==> config.mk <==
export PLATFORM = ihp-sg13g2
export DESIGN_NAME = cache_refill_ctrl
export DESIGN_NICKNAME = d
export VERILOG_FILES = /design/src/rtl/cache_refill_ctrl.sv
export SDC_FILE = /design/constraint.sdc
export NUM_CORES = 1
export LEC_CHECK = 0
export BUFFER_PORTS_ARGS = -buffer_cell sg13g2_buf_2
export CAP_MARGIN = 0
export CORE_UTILIZATION = 40
export DETAILED_ROUTE_END_ITERATION = 16
export PLACE_DENSITY = 0.77
export SLEW_MARGIN = 15
export SYNTH_ARGS = -nofsm -noshare
export SYNTH_HDL_FRONTEND = slang
export SYNTH_SLANG_ARGS = --single-unit
==> constraint.sdc <==
create_clock -name clk -period 2.1 [get_ports clk]
set_clock_uncertainty 0.1 [all_clocks]
set_input_delay 0.21 -clock clk [delete_from_list [all_inputs] [get_ports clk]]
set_output_delay 0.21 -clock clk [all_outputs]
set_load 0.05 [all_outputs]
==> src/rtl/cache_refill_ctrl.sv <==
// Cache refill controller: serves read hits from the cache, refills missing lines from memory, writes through.
// Latency (mem_ready high): read hit 2, read miss 7, write miss 3, write hit 8 cycles; stalls on mem_ready with timeout abort.
module cache_refill_ctrl #(
  parameter int ADDR_W  = 15,
  parameter int DATA_W  = 32,
  parameter int TIMEOUT = 255
) (
  input  logic                  clk,
  input  logic                  rst,
  input  logic                  cpu_rd,
  input  logic                  cpu_wr,
  input  logic [ADDR_W-1:0]     cpu_addr,
  input  logic [DATA_W-1:0]     cpu_wdata,
  output logic [DATA_W-1:0]     cpu_rdata,
  output logic                  cpu_ready,
  output logic                  cpu_err,
  output logic [ADDR_W-1:0]     cache_addr,
  output logic                  cache_re,
  input  logic                  cache_hit,
  input  logic [DATA_W-1:0]     cache_data,
  output logic                  cache_we,
  output logic [4*DATA_W-1:0]   cache_line,
  output logic                  mem_rd,
  output logic                  mem_wr,
  output logic [ADDR_W-1:0]     mem_addr,
  output logic [DATA_W-1:0]     mem_wdata,
  input  logic [DATA_W-1:0]     mem_rdata,
  input  logic                  mem_ready
);
  localparam int CNT_W = $clog2(TIMEOUT + 1);

  typedef enum logic [2:0] {IDLE, LOOKUP, WRITE_THRU, FILL, WRITE_LINE, RESPOND} state_t;
  state_t state, state_nxt;

  logic [ADDR_W-1:0]   addr_q;
  logic [DATA_W-1:0]   wdata_q;
  logic                is_wr;
  logic                hit_q;
  logic [1:0]          beat;
  logic [CNT_W-1:0]    tmo_cnt;
  logic [4*DATA_W-1:0] line_buf;
  logic                timed_out;
  logic                mem_wait;

  assign timed_out = (tmo_cnt == CNT_W'(TIMEOUT));
  assign mem_wait  = (state == WRITE_THRU) || (state == FILL);

  always_ff @(posedge clk or negedge rst) begin
    if (!rst) state <= IDLE;
    else      state <= state_nxt;
  end

  always_comb begin
    state_nxt = state;
    case (state)
      IDLE:       if (cpu_wr || cpu_rd) state_nxt = LOOKUP;
      LOOKUP:     if (is_wr)          state_nxt = WRITE_THRU;
                  else if (cache_hit) state_nxt = RESPOND;
                  else                state_nxt = FILL;
      WRITE_THRU: if (timed_out)      state_nxt = IDLE;
                  else if (mem_ready) state_nxt = hit_q ? FILL : RESPOND;
      FILL:       if (timed_out)      state_nxt = IDLE;
                  else if (mem_ready && beat == 2'd3) state_nxt = WRITE_LINE;
      WRITE_LINE:                     state_nxt = RESPOND;
      RESPOND:                        state_nxt = IDLE;
      default:                        state_nxt = IDLE;
    endcase
  end

  // A timed-out wait state drops the memory request and reports completion with error in the same cycle.
  always_comb begin
    cpu_ready  = 1'b0;
    cpu_err    = 1'b0;
    cache_addr = '0;
    cache_re   = 1'b0;
    cache_we   = 1'b0;
    cache_line = '0;
    mem_rd     = 1'b0;
    mem_wr     = 1'b0;
    mem_addr   = '0;
    mem_wdata  = '0;
    case (state)
      LOOKUP: begin
        cache_re   = 1'b1;
        cache_addr = addr_q;
      end
      WRITE_THRU: begin
        if (timed_out) begin
          cpu_ready = 1'b1;
          cpu_err   = 1'b1;
        end else begin
          mem_wr    = 1'b1;
          mem_addr  = addr_q;
          mem_wdata = wdata_q;
        end
      end
      FILL: begin
        if (timed_out) begin
          cpu_ready = 1'b1;
          cpu_err   = 1'b1;
        end else begin
          mem_rd   = 1'b1;
          mem_addr = {addr_q[ADDR_W-1:2], beat};
        end
      end
      WRITE_LINE: begin
        cache_we   = 1'b1;
        cache_addr = {addr_q[ADDR_W-1:2], 2'b00};
        cache_line = line_buf;
      end
      RESPOND: cpu_ready = 1'b1;
      default: ;
    endcase
  end

  always_ff @(posedge clk or negedge rst) begin
    if (!rst) begin
      addr_q    <= '0;
      wdata_q   <= '0;
      is_wr     <= 1'b0;
      hit_q     <= 1'b0;
      beat      <= '0;
      tmo_cnt   <= '0;
      line_buf  <= '0;
      cpu_rdata <= '0;
    end else begin
      if (mem_wait && !mem_ready && !timed_out) tmo_cnt <= tmo_cnt + CNT_W'(1);
      else                                      tmo_cnt <= '0;
      case (state)
        IDLE: begin
          if (cpu_wr || cpu_rd) begin
            addr_q  <= cpu_addr;
            wdata_q <= cpu_wdata;
            is_wr   <= cpu_wr;
          end
        end
        LOOKUP: begin
          hit_q <= cache_hit;
          beat  <= '0;
          if (!is_wr && cache_hit) cpu_rdata <= cache_data;
        end
        WRITE_THRU: beat <= '0;
        FILL: begin
          if (mem_ready && !timed_out) begin
            line_buf[DATA_W*int'(beat) +: DATA_W] <= mem_rdata;
            beat <= beat + 2'd1;
          end
        end
        WRITE_LINE: begin
          if (!is_wr) cpu_rdata <= line_buf[DATA_W*int'(addr_q[1:0]) +: DATA_W];
        end
        default: ;
      endcase
    end
  end
endmodule

==> results.yml, run 1 <==
final_layout:
  num_antenna_cells: 0
  area_delta_synth_final_pct: 32.2
  final_cells: 1448
  nNetsFinal: 1566
  drive_gt1_share_pct: 28.8
sta:
  rsz0062_at_grt: "no"
  setup_slack_ns: 0.205
  slew_headroom_pct: 79.3
  max_freq_ghz: 0.528
  whs_ns: 0.0260
  setup-tns-final_ns: 0
  setup_viol: 0
  hold_viol: 0
  maxSlewViolCount: 0
  drv_fanout: 0
  worst_slew_pin_slew_ns: 0.520
  post-route-period-util_pct: 90.2
  fin_crit_ns: 1.89
yosys:
  ys.flop_type: "dfrbpq_1"
  synthesis.area_mm2: 0.0197
  yosys-top-cells-area: "dfrbpq_1 (55%), mux2_1 (16%), and2_1 (8.8%), mux4_1 (6.2%), a221oi_1 (2.4%)"
  synth_most_common_cell: "dfrbpq_1"
  synth_cells: 908
  synth_top_area_share_pct: 55.2
  synth_nets: 1025
  ys_seq_area_share_pct: 55.2
  yosysWarnings: 1
  synthTopCellsByCount: "dfrbpq_1 (222), and2_1 (190), mux2_1 (173), inv_1 (71), nor2_1 (50)"
  syn_area_per_cell_um2: 21.7
  ys_types: 36
  synth_top_area_cell: "dfrbpq_1"
  synth_seq_cells: 222
worst_setup_path:
  endpoint_kind: "output port"
  path_buf_inv: 5
  start_kind: "flop"
  crit_type: "reg -> out"
  crit_path_frequent_cell: "buf_1"
  critPathSlowestCell: "dfrbpq_1"
  crit_path_max_incr_delay_ns: 0.21
  cp.arrival_ns: 1.58
  crit_chain: "nor2b_1 > and2_2 > buf_1 > buf_2 > buf_1 > buf_1 > and2_1 > buf_2"
  cp.required_ns: 1.79
  critical_path_peak_fanout: 8
  crit_family: "buffers and inverters"
die:
  die-area_mm2: 0.0660
  taps: 0
  core_region_area_mm2: 0.0485
  start_util_pct: 40.6
  fp-row-count: 58
  io_pins: 345
  die_y_um: 257
  die_w_um: 257
clocking:
  cts_sinks: 222
  clk_latency_ns: 0.30
  cts-root-buf: "buf_8"
  cts_tree: "done"
  cts.htree.levels: 2
  cts.path.max_buffers: 3
  cts_buffers: 33
  clkSlewWorstSetupHoldPaths_ns: 0.03
grt:
  grt_pass1_wl_mm: 72.8
  antenna_found_initial: 0
  grt_overflow: 0
  grt_use_total_pct: 9.66
  grt_pass1_vias: 9310
  grt_max_degree: 9
placed_design:
  dpl.hpwl_mm: 38.6
  dp_slack_ns: 0.242
  dp_cells: 1324
  port_buffers: 344
  gp_congestion: 0.590
pwr:
  ir_worst_vdd_mv: 6.78
  leakage_uw: 1.64
  power_per_cell_area_mw_per_mm2: 663
  power.total_uw: 17200
drt:
  wirelength_mm: 49.8
  first_pass_iters: 4
  vias_per_cell: 5.98
  route.vias.total: 8655
  post_drt_wl_per_cell_um: 34.4
  postRouteAntennaNets: 0
  drc: 0
  drt_iter0_drc: 453
min_path:
  min_path_type: "in -> reg"
run_status:
  status: "completed"
flow_run:
  maxCapViolations: 0
## timing repair
item,CTS,global route
setup endpoints to repair,30,44
gates cloned,0,0
pin swaps,1,1
endpoints found under the hold margin,86,3
hold buffers,84,3
gates resized for setup,0,1
setup buffers,1,2
## final timing paths
| check | start | to | slack [ns] | depth (start not counted) |
|---|---|---|---|---|
| worst max-delay path | state[2] | cache_line[92] | 0.21 | 8 |
| worst min-delay path | cpu_addr[2] | addr_q[2] | 0.03 | 2 |
| worst max register to register | state[1] | line_buf[6] | 0.26 | 6 |
| worst min register to register | cpu_rdata[26] | cpu_rdata[26] | 0.20 | 2 |
| max in group asynchronous | rst | line_buf[87] | 1.14 | 4 |
| min in group asynchronous | rst | line_buf[42] | 0.22 | 2 |
## cell families after synthesis
group | after synthesis | share of synthesized area (%)
AOI/OAI and AO/OA | 54 | 3.48
xor gates and xnor gates | 8 | 0.590
buffers and inverters | 137 | 5.63
DFF | 222 | 55.2
muxes | 207 | 22.3
and+or+nand+nor | 280 | 12.7
## metrics by stage
step | utilization (%) | instance area [um^2]
final | 53.6 | 26000
after global routing | 53.6 | 26000
after CTS | 53.5 | 25900
after detailed placement | 47.8 | 23200
after global placement | 47.8 | 23200
after floorplan | - | 19700
## placed cells by master (no fill, tap or decap), drive strengths merged, types with 7 or more instances in the layout
| cell type | n |
|---|---|
| buf | 518 |
| nor2 | 51 |
| o21ai | 10 |
| a221oi | 33 |
| mux4 | 32 |
| and2 | 190 |
| dfrbpq | 222 |
| mux2 | 175 |
| a21oi | 7 |
| nand2 | 13 |
| inv | 72 |
| dlygate4sd3 | 87 |
## flip-flops by register name (all words and copies together) (netlist names), 2 cells and up
register and count:
tmo_cnt 8, state 3, addr_q 15, beat 2, wdata_q 32, line_buf 128, cpu_rdata 32
## layer usage
layer	wire (um)	global-route usage [%]	vias to the layer above
Metal3	22800	15.7	176
Metal5	12	0	-
Metal4	1280	0.0460	2
Metal2	25700	23.6	4091
Metal1	-	-	4386
## layout make-up
type	count	area, um^2
clock buffer	33	1390
timing repair buffer	572	5650
multi-input combinational	549	7700
fill	2443	22500
sequential	222	10900
clock inverter	1	7.26
inverter	71	386
## worst reg2reg max path: cells and delay by family (launching register included)
| kind | cells | stage delay (ns) |
|---|---|---|
| AO/OA/AOI/OAI | 1 | 0.09 |
| buffers and inverters | 2 | 0.46 |
| flip-flops | 1 | 0.24 |
| multiplexers | 1 | 0.21 |
| AND/OR/NAND/NOR | 2 | 0.60 |
## where the power goes
part	total, uW	internal, uW	switching [uW]
logic	5570	2520	3040
clock network	3270	2100	1170
registers	8410	7700	710
No activity file was read; power rests on OpenSTA's default activity.
==> run 2: changes to the inputs <==
clock period = 2.2 ns   (was 2.1 ns; I/O delays follow)
==> run 2 against run 1 <==
Clock power down 4%; final cell count down 1.5%; worst setup slack better by 0.0083 ns; register-to-register slack worse by 0.05 ns; sequential power down 4.5%; critical path depth unchanged; final area down 1.0%; routed wire length down 0.34%; hold slack worse by 0.0019 ns; die area unchanged; highest routed layer is now Metal4.
==> results.yml, run 2 (synthesis gave the netlist of run 1 again) <==
worst_setup_path:
  cp.arrival_ns: 2.06
  crit_chain: "buf_1 > buf_1 > nor3_2 > nor2b_1 > buf_8 > buf_2 > buf_1 > mux2_1"
  r2r_cells: 8
  path_buf_inv: 5
  r2r_start: "state[0]"
  cp.required_ns: 2.28
  critPathSlowestCell: "nor2b_1"
  start_kind: "flop"
  critical_path_peak_fanout: 8
  crit_path_frequent_cell: "buf_1"
  r2r-end: "addr_q[5]"
  reg2reg_slack_ns: 0.21
  crit_family: "buffers and inverters"
  cp.depth: 8
  endpoint_kind: "flop"
  crit_type: "reg -> reg"
  crit_path_max_incr_delay_ns: 0.40
placed_design:
  dpl.hpwl_mm: 38.5
  dp_slack_ns: 0.244
  dp_cells: 1318
  port_buffers: 344
  gp_congestion: 0.596
drt:
  drc: 0
  vias_per_cell: 5.97
  route.vias.total: 8509
  drt_iter0_drc: 501
  post_drt_wl_per_cell_um: 34.8
  first_pass_iters: 4
  wirelength_mm: 49.6
  postRouteAntennaNets: 0
flow_run:
  maxCapViolations: 0
sta:
  setup_viol: 0
  maxSlewViolCount: 0
  hold_viol: 0
  rsz0062_at_grt: "no"
  drv_fanout: 0
  slew_headroom_pct: 69.9
  max_freq_ghz: 0.503
  post-route-period-util_pct: 90.3
  worst_slew_pin_slew_ns: 0.755
  setup-tns-final_ns: 0
  setup_slack_ns: 0.214
  fin_crit_ns: 1.99
pwr:
  power_per_cell_area_mw_per_mm2: 638
  power.total_uw: 16400
  leakage_uw: 1.64
  ir_worst_vdd_mv: 13.2
run_status:
  status: "completed"
die:
  core_region_area_mm2: 0.0485
  taps: 0
  io_pins: 345
  die_y_um: 257
  die-area_mm2: 0.0660
  fp-row-count: 58
  die_w_um: 257
  start_util_pct: 40.6
clocking:
  cts_sinks: 222
  cts-root-buf: "buf_8"
  clk_latency_ns: 0.30
  cts_tree: "done"
  cts_buffers: 33
  clkSlewWorstSetupHoldPaths_ns: 0.03
  cts.htree.levels: 2
  cts.path.max_buffers: 3
grt:
  grt_pass1_vias: 9138
  use_metal3_pct: 15.5
  grt_util_metal4_pct: 0.309
  antenna_found_initial: 0
  metal2_usage_pct: 23.4
  grt_busiest_layer: "Metal2"
  grt_use_total_pct: 9.61
  grt_max_degree: 9
  grt_pass1_wl_mm: 72.6
  grt_overflow: 0
final_layout:
  drive_gt1_share_pct: 29.0
  nNetsFinal: 1544
  reg.largest.list: "line_buf (128), cpu_rdata (32), wdata_q (32)"
  num_antenna_cells: 0
  area_delta_synth_final_pct: 30.8
  final_cell_mix: "buf_2 (360), dfrbpq_1 (222), and2_1 (190)"
  largest_reg_flops: 128
  largest-register: "line_buf"
  final_cells: 1426
  fill_cells: 2495
  fin_util_pct: 53.1
  final_common_cell: "buf_2"
min_path:
  min_path_type: "in -> reg"
  holdPathStages: 2
  min-delay-start: "cpu_addr[2]"
  min_to: "addr_q[2]"
## run 2: cell types whose count changed in the layout (fill, tap and decap cells not counted), sizes merged
cell and change:
dlygate4sd3 -14, buf -8
## run 2: worst register-to-register path: cells and delay by family, from the launching register on
kind / cells / stage delay [ns]
buffers and inverters: 5 / 0.77
DFF: 1 / 0.17
and+or+nand+nor: 2 / 0.59
muxes: 1 / 0.22
## run 2: stage by stage
stage / area (um^2) / hold WS [ns]
after floorplan: 19700 / 0.196
after CTS: 25700 / 0.00278
after global routing: 25800 / 0.000676
after global placement: 23100 / 0.186
after detailed placement: 23100 / 0.191
final: 25800 / 0.0241
## run 2: layout make-up
class / instances / area [um^2] / share of cell area, %
clock buffer: 33 / 1390 / 5.39
clock inverter: 1 / 7.26 / 0.0282
inverter: 71 / 386 / 1.50
multi-input combinational: 549 / 7700 / 29.9
sequential: 222 / 10900 / 42.2
timing repair buffer: 550 / 5390 / 20.9
## run 2: timing repair
| action | CTS | global route |
|---|---|---|
| endpoints found under the hold margin | 73 | 0 |
| hold buffers | 73 | 0 |
| endpoints found under the setup margin | 0 | 23 |
| resized for setup | 0 | 1 |
| setup buffers | 0 | 1 |
## run 2: report_power, final
| part | switching, uW | internal, uW | total, uW |
|---|---|---|---|
| registers | 681 | 7350 | 8030 |
| clock network | 1120 | 2010 | 3130 |
| logic | 2880 | 2380 | 5260 |
| total | 4680 | 11700 | 16400 |
## run 2: worst max-delay path by stage
stage,end,start
final,addr_q[5],state[0]
after global routing,cache_line[106],state[2]
after CTS,mem_wdata[11],tmo_cnt[0]
after detailed placement,addr_q[5],state[0]
after global placement,line_buf[18],state[2]
after floorplan,cache_addr[10],state[2]
## run 2: metal layers
metal / wire [um] / share of wire, %
Metal5: 0 / 0
Metal4: 1170 / 2.4
Metal3: 22500 / 45
Metal2: 26000 / 52
==> run 3: changes to the inputs <==
CORE_UTILIZATION = 28   (was 40)
PLACE_DENSITY = 0.6   (was 0.77)
==> run 3 against run 2 <==
Combinational power is 1% higher; hold slack better by 0.0020 ns; final area is 0.44% higher; final cell count is 0.70% higher.
==> results.yml, run 3 (synthesis gave the netlist of run 1 again) <==
run_status:
  status: "completed"
drt:
  drc: 0
  route.vias.total: 8418
  first_pass_iters: 4
  postRouteAntennaNets: 0
  vias_per_cell: 5.86
  drt_iter0_drc: 370
  post_drt_wl_per_cell_um: 36.5
  wirelength_mm: 52.4
final_layout:
  largest-register: "line_buf"
  final_area_mm2: 0.0259
  area_delta_synth_final_pct: 31.4
  num_antenna_cells: 0
  multi_input_area_mm2: 0.00771
  largest_reg_flops: 128
  final_cell_mix: "buf_2 (369), dfrbpq_1 (222), and2_1 (189)"
  drive_gt1_share_pct: 29.2
  final_common_cell: "buf_2"
  seq_area_mm2: 0.0109
  nNetsFinal: 1554
  reg.largest.list: "line_buf (128), cpu_rdata (32), wdata_q (32)"
  fill_cells: 4208
grt:
  grt_pass1_wl_mm: 75.4
  grt_max_degree: 9
  grt_use_total_pct: 7.37
  grt_pass1_vias: 9503
  antenna_found_initial: 0
  grt_overflow: 0
clocking:
  clkSlewWorstSetupHoldPaths_ns: 0.03
  cts.path.max_buffers: 3
  cts_tree: "done"
  cts_buffers: 33
  cts.htree.levels: 2
  cts-root-buf: "buf_8"
  clk_latency_ns: 0.31
  cts_sinks: 222
worst_setup_path:
  reg2reg_slack_ns: 0.36
  r2r_start: "state[1]"
  cp.required_ns: 1.88
  crit_type: "reg -> out"
  crit_end: "mem_wdata[19]"
  endpoint_kind: "output port"
  critical_path_peak_fanout: 8
  startpoint: "tmo_cnt[0]"
  start_kind: "flop"
  r2r-end: "line_buf[105]"
  cp.arrival_ns: 1.76
  r2r_cells: 6
sta:
  setup-tns-final_ns: 0
  fin_crit_ns: 2.08
  whs_ns: 0.0260
  maxSlewViolCount: 0
  hold_viol: 0
  worst_slew_pin_slew_ns: 0.579
  drv_fanout: 0
  rsz0062_at_grt: "no"
  post-route-period-util_pct: 94.3
  setup_viol: 0
  slew_headroom_pct: 76.9
  max_freq_ghz: 0.482
placed_design:
  dpl.hpwl_mm: 40.9
  port_buffers: 344
  dpl_cell_area_mm2: 0.0231
  gp_congestion: 0.609
min_path:
  min-delay-start: "mem_rdata[31]"
  min_path_type: "in -> reg"
pwr:
  p_sw_share_pct: 28.9
  power_per_cell_area_mw_per_mm2: 640
  intPower_uw: 11800
  switchingPower_uw: 4780
  combPwrFrac_pct: 32.1
  pwr-share-clk_pct: 19.3
  leakage_uw: 2.90
  ir_worst_vdd_mv: 7.84
  power_frac_seq_pct: 48.6
die:
  die-area_mm2: 0.0901
  fp-row-count: 69
  taps: 0
  core_region_area_mm2: 0.0690
  die_w_um: 300
  die_y_um: 300
  start_util_pct: 28.5
  io_pins: 345
flow_run:
  maxCapViolations: 0
==> run 3: cell type report <==
class	instances	area share, %
Clock buffer	33	5.37
Clock inverter	1	0.0281
Inverter	71	1.49
Multi-Input combinational cell	549	29.8
Sequential cell	222	42.1
Timing Repair Buffer	560	21.3
==> run 3: what timing repair did <==
item / in CTS / in global routing
hold buffers: 78 / 2
gates cloned: 0 / 0
setup buffers: 4 / 2
gates resized for setup: 1 / 11
setup endpoints to repair: 38 / 62
hold endpoints to repair: 78 / 2
pin swaps: 3 / 2
==> run 3: worst min-delay path by stage <==
stage	to	slack [ns]	depth (start not counted)
after floorplan	is_wr	0.20	2
after global placement	cpu_rdata[17]	0.19	2
after detailed placement	cpu_rdata[15]	0.19	2
after CTS	line_buf[56]	0.0009	2
after global routing	line_buf[34]	0.0005	2
final	line_buf[31]	0.03	2
==> run 3: layer usage <==
metal   wire (um)  track usage, %  vias up  share of wire (%)
Metal1          -               -     4353                  -
Metal2      26200            16.7     4004                 50
Metal3      25800            13.1       61                 49
Metal4        364          0.0236        0               0.69
Metal5          0               0        -                  0
==> run 3: worst max-delay path, stage by stage, from the launching register on <==
cell and delay [ns]:
dfrbpq_1 0.23, nand4_1 0.20, o21ai_1 0.17, buf_2 0.14, buf_2 0.13, nor2_2 0.09
buf_2 0.14, buf_2 0.12, and2_1 0.09, buf_2 0.14
==> run 3: metrics by stage <==
stage | util [%] | setup slack [ns] | cells | power, uW
after floorplan | - | 0.644 | 908 | 11700
after global placement | 33.5 | 0.205 | 1316 | 13200
after detailed placement | 33.5 | 0.0943 | 1316 | 13300
after CTS | 37.4 | 0.00305 | 1432 | 16600
after global routing | 37.5 | 0.0103 | 1436 | 17200
final | 37.5 | 0.125 | 1436 | 16500
==> run 3: power by group through the flow <==
stage	clock network (uW)	registers, uW	logic [uW]
after global placement	0	8080	5150
after global routing	3380	8180	5650
after CTS	3230	8050	5300
after detailed placement	0	8080	5210
after floorplan	0	8210	3470
final	3190	8040	5310
